### config.mk
export PLATFORM = asap7
export DESIGN_NAME = inst_queue
export DESIGN_NICKNAME = d
export VERILOG_FILES = /design/src/rtl/inst_queue.sv
export SDC_FILE = /design/constraint.sdc
export NUM_CORES = 1
export LEC_CHECK = 0
export BUFFER_PORTS_ARGS = -buffer_cell BUFx2_ASAP7_75t_R
export CAP_MARGIN = 20
export CORE_ASPECT_RATIO = 1.75
export CORE_MARGIN = 0.75
export CORE_UTILIZATION = 45
export CORNER = WC
export CTS_BUF_LIST = BUFx2_ASAP7_75t_R BUFx4_ASAP7_75t_R BUFx8_ASAP7_75t_R
export DETAILED_ROUTE_END_ITERATION = 7
export PLACE_DENSITY = 0.67
export SLEW_MARGIN = 20
export SYNTH_ARGS = -nofsm -noshare
export SYNTH_HDL_FRONTEND = slang
export SYNTH_SLANG_ARGS = --single-unit
### constraint.sdc
# times in ps, capacitances in fF
create_clock -name clk -period 515 [get_ports clk]
set_input_delay 25.75 -clock clk [delete_from_list [all_inputs] [get_ports clk]]
set_output_delay 25.75 -clock clk [all_outputs]
set_load 3 [all_outputs]
### src/rtl/inst_queue.sv
// inst_queue: in-order decoded-instruction FIFO between decode and dispatch, flushed on squash.
// Optional IQ_BYPASS_EN: an empty queue forwards in_pack_i straight to out_pack_o in the same cycle.
package iq_pkg;
    typedef struct packed {
        logic [31:0] pc;
        logic [31:0] inst;
        logic [4:0]  rd;
        logic [4:0]  rs1;
        logic [4:0]  rs2;
        logic [2:0]  fu;
        logic        imm_valid;
    } DECODED_PACK;
endpackage

module inst_queue
    import iq_pkg::*;
#(
    parameter int unsigned DEPTH    = 8,
    parameter int unsigned AFULL_TH = 2
) (
    input  logic                     clk,
    input  logic                     reset,
    input  logic                     squash_i,
    input  logic                     in_valid_i,
    input  DECODED_PACK              in_pack_i,
    output logic                     in_ready_o,
    output logic                     out_valid_o,
    output DECODED_PACK              out_pack_o,
    input  logic                     out_ready_i,
    output logic [$clog2(DEPTH):0]   count_o,
    output logic                     almost_full_o
);
    localparam int unsigned AW = $clog2(DEPTH);
    localparam int unsigned PW = AW + 1;

    // Pointers carry an extra wrap bit so full and empty are distinguishable.
    logic [PW-1:0] head_q, head_d, tail_q, tail_d, free;
    DECODED_PACK   mem_q [DEPTH];
    logic          empty, full, bypass, enq, deq;

    always_comb begin
        empty  = head_q == tail_q;
        full   = (head_q[AW-1:0] == tail_q[AW-1:0]) && (head_q[AW] != tail_q[AW]);
`ifdef IQ_BYPASS_EN
        bypass = empty && in_valid_i && !squash_i;
`else
        bypass = 1'b0;
`endif
        deq    = !empty && out_ready_i && !squash_i;
        // A bypassed entry that is consumed immediately never touches storage.
        enq    = in_valid_i && !full && !squash_i && !(bypass && out_ready_i);
        head_d = (reset || squash_i) ? '0 : head_q + PW'(deq);
        tail_d = (reset || squash_i) ? '0 : tail_q + PW'(enq);
    end

    assign in_ready_o    = !full;
    assign out_valid_o   = !empty || bypass;
    assign out_pack_o    = !empty ? mem_q[head_q[AW-1:0]] : bypass ? in_pack_i : '0;
    assign count_o       = tail_q - head_q;
    assign free          = PW'(DEPTH) - count_o;
    assign almost_full_o = 32'(free) <= AFULL_TH;

    always_ff @(posedge clk) begin
        head_q <= head_d;
        tail_q <= tail_d;
        if (enq) mem_q[tail_q[AW-1:0]] <= in_pack_i;
    end
endmodule
======== Word level (Yosys, flattened, before mapping) ========
Memory sizes are Yosys's and may differ from the RTL's. A register that Yosys moved wholly into a read port is not among the register bits.
Cells that the tools add are included.
word-level totals
  output and inout port bits .............. 90
  bits of input ports ..................... 88
  memories kept ........................... 1
  word-level logic and storage cells ...... 24
  bits in writable memories ............... 664
  register bits after elaboration ......... 8
cells by class
  magnitude comparators ................... 1
  add/subtract/negate cells ............... 4
  reduce and logical (&&, ||, !) cells .... 9
  mux-type cells .......................... 4
  equality and inequality tests ........... 3
memory list
  name   words  width  rd ports  clocked after Yosys merged registers in  write ports  RTL line  text
  mem_q  8      83     1         1                                        1            38        DECODED_PACK mem_q [DEPTH];
operators with widths
  operator               number
  $mux W83               1
  $add A4 B1 Y4          2
  $logic_and A1 B1 Y1    5
  $eq A4 B4 Y1           1
  $le A4 B2 Y1 const B   1
  $sub A4 B4 Y4          1
  $sub A4 B4 Y4 const A  1
  $eq A3 B3 Y1           1
  $logic_not A1 Y1       3
  $mux W3                1
  $mux W1                2
  $logic_or A1 B1 Y1     1
  $ne A1 B1 Y1           1

======== Longest topological paths before layout ========
Gate-level depths: netlist (run 1).
  word-level depth ........................ 7
  depth in mapped cells ................... 10
  gate-level depth less buffers ........... 6

======== Worst setup path before layout (run 1) ========
Ideal clock, no wire load.
  path type ............................... reg2out
  from .................................... register head_q[0]
  to ...................................... output port almost_full_o
  cell stages (with the launch flop) ...... 10
  data arrival time ....................... 470.5 ps
  required time ........................... 489.2 ps
  path buffers ............................ 3
  slack ................................... 18.8 ps
  path through ............................ DFFHQNx1 -> BUFx2 -> BUFx2 -> BUFx2 -> INVx1 -> NAND2x1 -> FAx1 -> XNOR2x2 -> OA211x2 -> AO21x1
between the ends
  longest elaborated chain between the ends .. 3
ends and longest elaborated chain
  what                    RTL line  text
  from (decl)             37        logic [PW-1:0] head_q, head_d, tail_q, tail_d, free;
  from (signal assigned)  64        head_q <= head_d;
  $sub A4 B4 Y4           59        assign count_o = tail_q - head_q;
  via count_o[2]          30        output logic [$clog2(DEPTH):0] count_o,
  $sub A4 B4 Y4           60        assign free = PW'(DEPTH) - count_o;
  $le A4 B2 Y1            61        assign almost_full_o = 32'(free) <= AFULL_TH;
  to (decl)               31        output logic almost_full_o
The timed path passes the listed nets, and every way through them passes these cells.

==> results.sh, run 1 <==
export IMPL_synth_top_cell_area_share_pct=42.8
export IMPL_cts_clk_slew_worst_paths_ps=25
export IMPL_worstSkewPairLatency_ps=136
export IMPL_hold_viol_final=0
export IMPL_status="complete, but fails checks"
export IMPL_die_h_um=43.7
export IMPL_start_util_pct=45.1
export IMPL_grt_pass1_vias=29100
export IMPL_cp_start_kind="register"
export IMPL_cts_tree="done"
export IMPL_rsz0062_at_grt="true"
export IMPL_cts_made_buffers=77
export IMPL_powerDensity_mw_per_mm2=5230
export IMPL_wl_per_cell_um=2.48
export IMPL_syn_nets=3689
export IMPL_netlist_top_cells_area="DFFHQNx1, NOR2x1, AO21x2"
export IMPL_synth_flop_cell="DFFHQNx1"
export IMPL_synthTopCellsByCount="DFFHQNx1, NOR2x1, AO21x2"
export IMPL_arrival_ps=576
export IMPL_grt_ovfl_total=0
export IMPL_die_area_mm2=0.00112
export IMPL_grt_pass1_wl_um=15600
export IMPL_syn2layout_area_growth_pct=21.9
export IMPL_avgSynthCellArea_um2=0.127
export IMPL_ys_seq_area_share_pct=42.8
export IMPL_die_w_um=25.6
export IMPL_via_per_inst=7.24
export IMPL_grt_start_max_net_pins=64
export IMPL_hpwlAfterDp_um=6270
export IMPL_vias=32700
export IMPL_drv_slew=0
export IMPL_leakage_nw=8550
export IMPL_finClkSkew_ps=10.1
export IMPL_synth_most_common_cell="DFFHQNx1"
export IMPL_cp_max_fo=63
export IMPL_worstHoldPathType="in -> reg"
export IMPL_antenna_cells=0
export IMPL_h_tree_depth=3
export IMPL_place_congestion=0.540
export IMPL_setup_slack_ps=-86.5
export IMPL_ir_worst_vdd_uv=1870
export IMPL_cts_sinks=672
export IMPL_violations="setup timing"
export IMPL_drv_cap=0
export IMPL_critical_path_required_ps=489
export IMPL_max_slew_margin_pct=16.8
export IMPL_synth_cell_area_um2=458
export IMPL_period_share_pct=117
export IMPL_port_buffers=177
export IMPL_layout_drive_gt1_share_pct=42.2
export IMPL_core_mm2=0.00101
export IMPL_ys_warn_count=1
export IMPL_gr_usage_all_layers_pct=11.0
export IMPL_netlist_top_cell_by_area="DFFHQNx1"
export IMPL_worst_pin_slew_ps=266
export IMPL_netlist_instances=3600
export IMPL_row_count=156
export IMPL_clock_path_buffers=3
export IMPL_finalCriticalPeriod_ps=602
export IMPL_async_flop_share_pct=0
export IMPL_drtAntennaViolNets=0
export IMPL_power_mw=2.92
export IMPL_synth_seq_cells=672
export IMPL_worst_hold_slack_ps=18.1
export IMPL_crit_path_end_kind="primary output"
export IMPL_fmax_mhz=1660
export IMPL_drcViolationCount=0
export IMPL_wirelength_um=11200
export IMPL_crit_type="reg -> out"
export IMPL_setup_viol=673
export IMPL_cts_root_buffer="BUFx8"
export IMPL_drtIter0Drc=623
export IMPL_boundaryPins=178
export IMPL_fin_nets=4246
export IMPL_yosysUniqueCellTypes=28
export IMPL_dr_pass1_iters=4
## per-layer routing
metal	track usage [%]	wire length (µm)	vias up
M1	-	-	12900
M2	24.0	4110	18100
M3	24.4	5990	1458
M5	2.65	286	0
M4	1.89	803	219
M7	0	0	-
M6	0	0	0
## where the power goes
group / total (mW) / switching (mW) / internal (mW)
Sequential: 1.49 / 0.0875 / 1.40
Combinational: 0.482 / 0.181 / 0.295
Clock: 0.952 / 0.422 / 0.530
## through the flow
stage	util, %	instance area [µm²]	worst slack, ps	TNS [ps]	cells
after floorplan	-	458	18.8	0	3600
after global placement	46.4	471	27.7	0	3966
after detailed placement	46.4	471	27.4	0	3966
after CTS	52.4	532	-95.4	-16975	4420
after global routing	55.0	558	-112	-25946	4517
final	55.0	558	-86.5	-17908	4517
## cells in the final DEF, fill, tap and decap left out, types with 3 or more instances in the layout
| master | instances |
|---|---|
| INVx4 | 4 |
| BUFx2 | 435 |
| BUFx8 | 98 |
| INVx1 | 337 |
| NAND2x2 | 8 |
| AND4x2 | 4 |
| NAND2x1 | 327 |
| XNOR2x2 | 4 |
| BUFx5 | 4 |
| XNOR2x1 | 4 |
| DFFHQNx3 | 3 |
| BUFx4 | 8 |
| BUFx4f | 9 |
| BUFx10 | 3 |
| AO21x1 | 258 |
| DFFHQNx1 | 669 |
| AND3x1 | 73 |
| BUFx12f | 136 |
| OR3x1 | 170 |
| OAI21x1 | 3 |
| BUFx6f | 90 |
| AND3x2 | 16 |
| OA211x2 | 333 |
| NOR2x1 | 587 |
| NOR2x2 | 81 |
| BUFx3 | 90 |
| AO21x2 | 410 |
| INVx2 | 9 |
| BUFx16f | 12 |
| AND2x2 | 3 |
| AND5x2 | 6 |
## kinds of logic (layout without fill, tap and decap cells)
family / count (synthesis) / count (layout) / share of synthesized area [%]
adder cells (fa/ha/maj): 1 / 1 / 0.0446
XOR/XNOR: 9 / 9 / 0.328
flip-flops: 672 / 672 / 42.8
AO/OA/AOI/OAI: 1008 / 1008 / 22.8
buffers and inverters: 634 / 1239 / 9.39
AND/OR/NAND/NOR: 1276 / 1276 / 24.7
## critical path, cell delays in order, from the launching register on
cell      delay, ps
DFFHQNx3        111
BUFx2            48
BUFx5            74
OR3x1            82
AND3x1           32
BUFx3            33
## flip-flops by register name, indices dropped and copies added, names as in the netlist
register  flops
mem_q       664
head_q        4
tail_q        4
## cell type report
cell class | count | area (µm²)
timing repair inverter | 1 | 0.0729
clock inverter | 7 | 0.437
inverter | 345 | 15.4
sequential | 672 | 196
fill | 5177 | 456
multi-input combinational | 2294 | 224
tap | 312 | 9.10
timing repair buffer | 766 | 94.2
clock buffer | 120 | 18.5
## what timing repair did
| item | in CTS | in global routing |
|---|---|---|
| setup buffers | 18 | 40 |
| endpoints found under the setup margin | 88 | 730 |
| pin swaps | 46 | 15 |
| hold buffers | 263 | 0 |
| gates cloned | 46 | 57 |
| endpoints found under the hold margin | 672 | 0 |
| resized for setup | 378 | 304 |
## path summary, 6_finish.rpt
check	from	end	slack, ps	depth (start not counted)
setup reg to reg	head_q[1]	mem_q[1][35]	-43	10
hold reg to reg	mem_q[3][44]	mem_q[3][44]	105	2
setup / recovery	head_q[2]	out_pack_o[56]	-87	5
hold / removal	in_pack_i[75]	mem_q[6][75]	18	5
Power figures use the tool's default switching activity.
==> run 2, diff against run 1 <==
--- a/config.mk
+++ b/config.mk
@@ -9,11 +9,11 @@
 export CAP_MARGIN = 20
 export CORE_ASPECT_RATIO = 1.75
 export CORE_MARGIN = 0.75
-export CORE_UTILIZATION = 45
+export CORE_UTILIZATION = 25
 export CORNER = WC
 export CTS_BUF_LIST = BUFx2_ASAP7_75t_R BUFx4_ASAP7_75t_R BUFx8_ASAP7_75t_R
 export DETAILED_ROUTE_END_ITERATION = 7
-export PLACE_DENSITY = 0.67
+export PLACE_DENSITY = 0.45
 export SLEW_MARGIN = 20
 export SYNTH_ARGS = -nofsm -noshare
 export SYNTH_HDL_FRONTEND = slang
==> results.sh, run 2 (synthesis gave the netlist of run 1 again) <==
export IMPL_wl_per_cell_um=2.71
export IMPL_critical_path_required_ps=489
export IMPL_row_count=209
export IMPL_start_util_pct=25.1
export IMPL_hold_path_startpoint="in_pack_i[23]"
export IMPL_worst_hold_slack_ps=18.4
export IMPL_layout_drive_gt1_share_pct=40.7
export IMPL_violations="setup timing"
export IMPL_reg2reg_from="head_q[0]"
export IMPL_reg2regPathDepth=10
export IMPL_arrival_ps=580
export IMPL_via_per_inst=6.90
export IMPL_cts_sinks=672
export IMPL_drv_slew=0
export IMPL_finalCriticalPeriod_ps=606
export IMPL_fin_nets=4213
export IMPL_cts_tree="done"
export IMPL_cp_max_fo=9
export IMPL_grt_ovfl_total=0
export IMPL_worst_pin_slew_ps=208
export IMPL_dr_pass1_iters=4
export IMPL_cp_start_kind="register"
export IMPL_gr_usage_all_layers_pct=7.22
export IMPL_ff2ff_setup_slack_ps=-43
export IMPL_core_mm2=0.00182
export IMPL_port_buffers=177
export IMPL_syn2layout_area_growth_pct=20.1
export IMPL_worstHoldPathType="in -> reg"
export IMPL_final_common_cell="DFFHQNx1"
export IMPL_drtIter0Drc=614
export IMPL_boundaryPins=178
export IMPL_cts_clk_slew_worst_paths_ps=23
export IMPL_status="complete, but fails checks"
export IMPL_dp_cells=4192
export IMPL_period_share_pct=118
export IMPL_clock_path_buffers=3
export IMPL_vias=32400
export IMPL_hold_end="mem_q[3][23]"
export IMPL_largest_reg_flops=664
export IMPL_drtAntennaViolNets=0
export IMPL_powerDensity_mw_per_mm2=5430
export IMPL_crit_type="reg -> out"
export IMPL_max_slew_margin_pct=35.1
export IMPL_die_w_um=33.9
export IMPL_antenna_cells=0
export IMPL_crit_path_end_kind="primary output"
export IMPL_setup_slack_ps=-90.6
export IMPL_grt_start_max_net_pins=53
export IMPL_die_area_mm2=0.00197
export IMPL_place_congestion=0.522
export IMPL_wirelength_um=12700
export IMPL_finClkSkew_ps=8.97
export IMPL_die_h_um=58.1
export IMPL_leakage_nw=7900
export IMPL_final_cell_mix="DFFHQNx1, NOR2x1, BUFx2"
export IMPL_fmax_mhz=1650
export IMPL_r2r_end="mem_q[1][65]"
export IMPL_hpwlAfterDp_um=7520
export IMPL_power_mw=2.99
export IMPL_hold_viol_final=0
export IMPL_grt_pass1_wl_um=17600
export IMPL_drv_cap=0
export IMPL_cts_root_buffer="BUFx8"
export IMPL_cts_made_buffers=84
export IMPL_worstSkewPairLatency_ps=137
export IMPL_h_tree_depth=3
export IMPL_layout_cells_non_filler=4702
export IMPL_ir_worst_vdd_uv=1890
export IMPL_hold_depth=5
export IMPL_rsz0062_at_grt="true"
export IMPL_drcViolationCount=0
export IMPL_dp_worst_setup_slack_ps=11.9
export IMPL_setup_viol=633
export IMPL_grt_pass1_vias=29500
## run 2: final cells by class
class	instances	area, µm²
timing repair inverter	2	0.160
clock buffer	130	20.2
fill	8434	1270
sequential	672	196
clock inverter	11	0.773
inverter	345	15.4
multi-input combinational	2294	222
timing repair buffer	725	80.6
tap	523	15.3
## run 2: through the flow
stage | setup TNS [ps] | cell area, µm² | utilization (%)
6_report | -15153 | 550 | 30.2
4_1_cts | -10033 | 534 | 29.3
3_3_place_gp | 0 | 479 | 26.3
3_5_place_dp | 0 | 479 | 26.3
5_1_grt | -24373 | 550 | 30.2
2_1_floorplan | 0 | 458 | -
## run 2: timing repair
| item | 4_1_cts | 5_1_grt |
|---|---|---|
| endpoints found under the hold margin | 672 | 0 |
| cloned | 13 | 36 |
| hold buffers | 290 | 0 |
| endpoints found under the setup margin | 88 | 693 |
| gates resized for setup | 279 | 208 |
| setup buffers | 14 | 19 |
| pin swaps | 47 | 40 |
## run 2: worst max-delay path: stages (launching register included)
cell and delay (ps):
DFFHQNx3 118, BUFx12f 46, BUFx10 50, BUFx12f 36
OA211x2 47, OR3x1 50, AND3x4 50, BUFx6f 30
## run 2: worst max-delay path by stage
stage / cells past startpoint / to / startpoint / slack, ps
after floorplan: 9 / almost_full_o / head_q[0] / 19
after global placement: 7 / out_pack_o[17] / head_q[0] / 9
after detailed placement: 7 / out_pack_o[17] / head_q[0] / 12
after CTS: 8 / almost_full_o / head_q[0] / -119
after global routing: 7 / out_pack_o[55] / head_q[0] / -117
final: 7 / out_pack_o[55] / head_q[0] / -91
## run 2: routing by layer
metal  up-vias  GRT usage (%)  wire, µm
M7           -              0         0
M6           0              0         0
M5           0           1.40       268
M4         212           1.36       605
M3        1029           16.0      6660
M2       18300           16.0      5200
M1       12900              -         -
## run 2: report_power, final
| part | leakage (nW) | total (mW) | internal (mW) | switching (mW) |
|---|---|---|---|---|
| sequential | 2190 | 1.49 | 1.40 | 0.0860 |
| combinational | 5330 | 0.474 | 0.288 | 0.180 |
| clock | 381 | 1.03 | 0.579 | 0.448 |
==> run 3, diff against run 2 <==
--- a/config.mk
+++ b/config.mk
@@ -7,7 +7,6 @@
 export LEC_CHECK = 0
 export BUFFER_PORTS_ARGS = -buffer_cell BUFx2_ASAP7_75t_R
 export CAP_MARGIN = 20
-export CORE_ASPECT_RATIO = 1.75
 export CORE_MARGIN = 0.75
 export CORE_UTILIZATION = 25
 export CORNER = WC
==> results.sh, run 3 (synthesis gave the netlist of run 1 again) <==
export IMPL_status="complete, but fails checks"
export IMPL_violations="setup timing"
export IMPL_grt_use_m4_pct=1.26
export IMPL_max_stage_delay_ps=118
export IMPL_tns_ps=-9774
export IMPL_drtIter0Drc=583
export IMPL_worstSkewPairLatency_ps=141
export IMPL_cts_root_buffer="BUFx8"
export IMPL_syn2layout_area_growth_pct=18.4
export IMPL_hold_viol_final=0
export IMPL_core_mm2=0.00182
export IMPL_cts_sinks=672
export IMPL_dp_worst_setup_slack_ps=14.9
export IMPL_worstHoldPathType="in -> reg"
export IMPL_pwr_share_comb_pct=15.1
export IMPL_h_tree_depth=3
export IMPL_final_cell_mix="DFFHQNx1, NOR2x1, BUFx2"
export IMPL_leakage_nw=7740
export IMPL_cts_made_buffers=93
export IMPL_hold_depth=5
export IMPL_crit_path_top_delay_cell="DFFHQNx3"
export IMPL_cp_max_fo=12
export IMPL_p_int_mw=2.34
export IMPL_wl_per_cell_um=2.57
export IMPL_grt_pass1_vias=28400
export IMPL_fin_nets=4214
export IMPL_critical_path_required_ps=489
export IMPL_clock_path_buffers=3
export IMPL_worst_hold_slack_ps=17.3
export IMPL_grt_use_m3_pct=13.5
export IMPL_place_congestion=0.523
export IMPL_finalCriticalPeriod_ps=624
export IMPL_boundaryPins=178
export IMPL_max_slew_margin_pct=45.3
export IMPL_rsz0062_at_grt="true"
export IMPL_row_count=158
export IMPL_ff2ff_setup_slack_ps=-18
export IMPL_critPathLaunch="head_q[0]"
export IMPL_wirelength_um=11800
export IMPL_cts_tree="done"
export IMPL_ir_worst_vdd_uv=2330
export IMPL_drtAntennaViolNets=0
export IMPL_crit_path_end_kind="primary output"
export IMPL_cp_start_kind="register"
export IMPL_port_buffers=177
export IMPL_setup_slack_ps=-109
export IMPL_worst_pin_slew_ps=175
export IMPL_cp_num_buf_inv=5
export IMPL_period_share_pct=121
export IMPL_reg2reg_from="head_q[0]"
export IMPL_grt_busiest_layer="M2"
export IMPL_powerDensity_mw_per_mm2=5660
export IMPL_reg2regPathDepth=10
export IMPL_arrival_ps=598
export IMPL_via_per_inst=6.95
export IMPL_power_mw=3.07
export IMPL_drv_cap=0
export IMPL_cts_clk_slew_worst_paths_ps=22
export IMPL_start_util_pct=25.1
export IMPL_hold_end="mem_q[3][33]"
export IMPL_hold_path_startpoint="in_pack_i[33]"
export IMPL_antenna_cells=0
export IMPL_netSwitchingFraction_pct=23.6
export IMPL_finClkSkew_ps=11.7
export IMPL_grt_start_max_net_pins=75
export IMPL_drv_slew=0
export IMPL_hpwlAfterDp_um=7100
export IMPL_crit_type="reg -> out"
export IMPL_largest_reg_flops=664
export IMPL_layout_drive_gt1_share_pct=40.3
export IMPL_die_w_um=44.3
export IMPL_crit_chain="BUFx6f -> XNOR2x1 -> BUFx3 -> AND4x2 -> INVx6 -> BUFx12f -> AND3x1 -> BUFx3"
export IMPL_vias=31900
export IMPL_p_sw_uw=725
export IMPL_utilization_pct=29.7
export IMPL_crit_top_cell="BUFx3"
export IMPL_drcViolationCount=0
export IMPL_grt_pass1_wl_um=16600
export IMPL_fmax_mhz=1600
export IMPL_gr_usage_all_layers_pct=6.77
export IMPL_die_h_um=44.3
export IMPL_setup_viol=360
export IMPL_die_area_mm2=0.00196
export IMPL_use_m2_pct=16.7
export IMPL_pwr_share_clk_pct=36.5
export IMPL_grt_ovfl_total=0
export IMPL_crit_family="buffers and inverters"
export IMPL_r2r_end="mem_q[7][31]"
export IMPL_final_common_cell="DFFHQNx1"
export IMPL_pwr_share_seq_pct=48.4
export IMPL_dr_pass1_iters=4
==> run 3: cell count changes in the layout (fill, tap and decap cells not counted), sizes merged <==
cell  before  now
BUF      855  862
INV      358  362
==> run 3: final cells by class <==
type,count,area [µm²]
fill,8423,1280
multi-input combinational,2294,220
sequential,672,196
timing repair buffer,717,74.9
clock buffer,145,22.7
inverter,345,15.4
tap,396,11.5
clock inverter,15,1.08
timing repair inverter,2,0.160
==> run 3: per-layer routing <==
metal / part of all wire (%) / routed length, µm / vias to the layer above
M5: 2.3 / 270 / 0
M1: - / - / 12900
M7: 0 / 0 / -
M3: 47 / 5600 / 977
M4: 4.9 / 573 / 247
M2: 45 / 5340 / 17700
M6: 0 / 0 / 0
==> run 3: stage by stage <==
step / cells / area, µm²
2_1_floorplan: 3600 / 458
4_1_cts: 4538 / 529
6_report: 4586 / 542
5_1_grt: 4586 / 542
3_3_place_gp: 4059 / 474
3_5_place_dp: 4059 / 474
==> run 3: worst max-delay path by stage <==
stage / depth (start not counted) / slack (ps) / endpoint
after floorplan: 9 / 19 / almost_full_o
after global placement: 7 / 16 / out_pack_o[9]
after detailed placement: 7 / 15 / out_pack_o[9]
after CTS: 8 / -118 / out_pack_o[33]
after global routing: 8 / -139 / out_pack_o[37]
final: 8 / -109 / out_pack_o[38]
==> run 3: timing repair <==
action / CTS / global route
pin swaps: 12 / 19
resized for setup: 240 / 191
gates cloned: 13 / 25
hold buffers: 290 / 0
hold endpoints to repair: 672 / 0
setup endpoints to repair: 88 / 716
setup buffers: 17 / 24
==> run 3: power by group through the flow <==
stage,clock [mW],combinational [mW],sequential [mW]
after floorplan,0,0.342,1.51
after global placement,0,0.408,1.52
after detailed placement,0,0.409,1.52
after CTS,1.14,0.458,1.48
after global routing,1.19,0.492,1.49
final,1.12,0.465,1.48
==> run 3: tightest hold or removal path, delay by kind of cell <==
family | cells | cell delay, ps
buffers and inverters | 4 | 115
AOI/OAI and AO/OA | 1 | 36
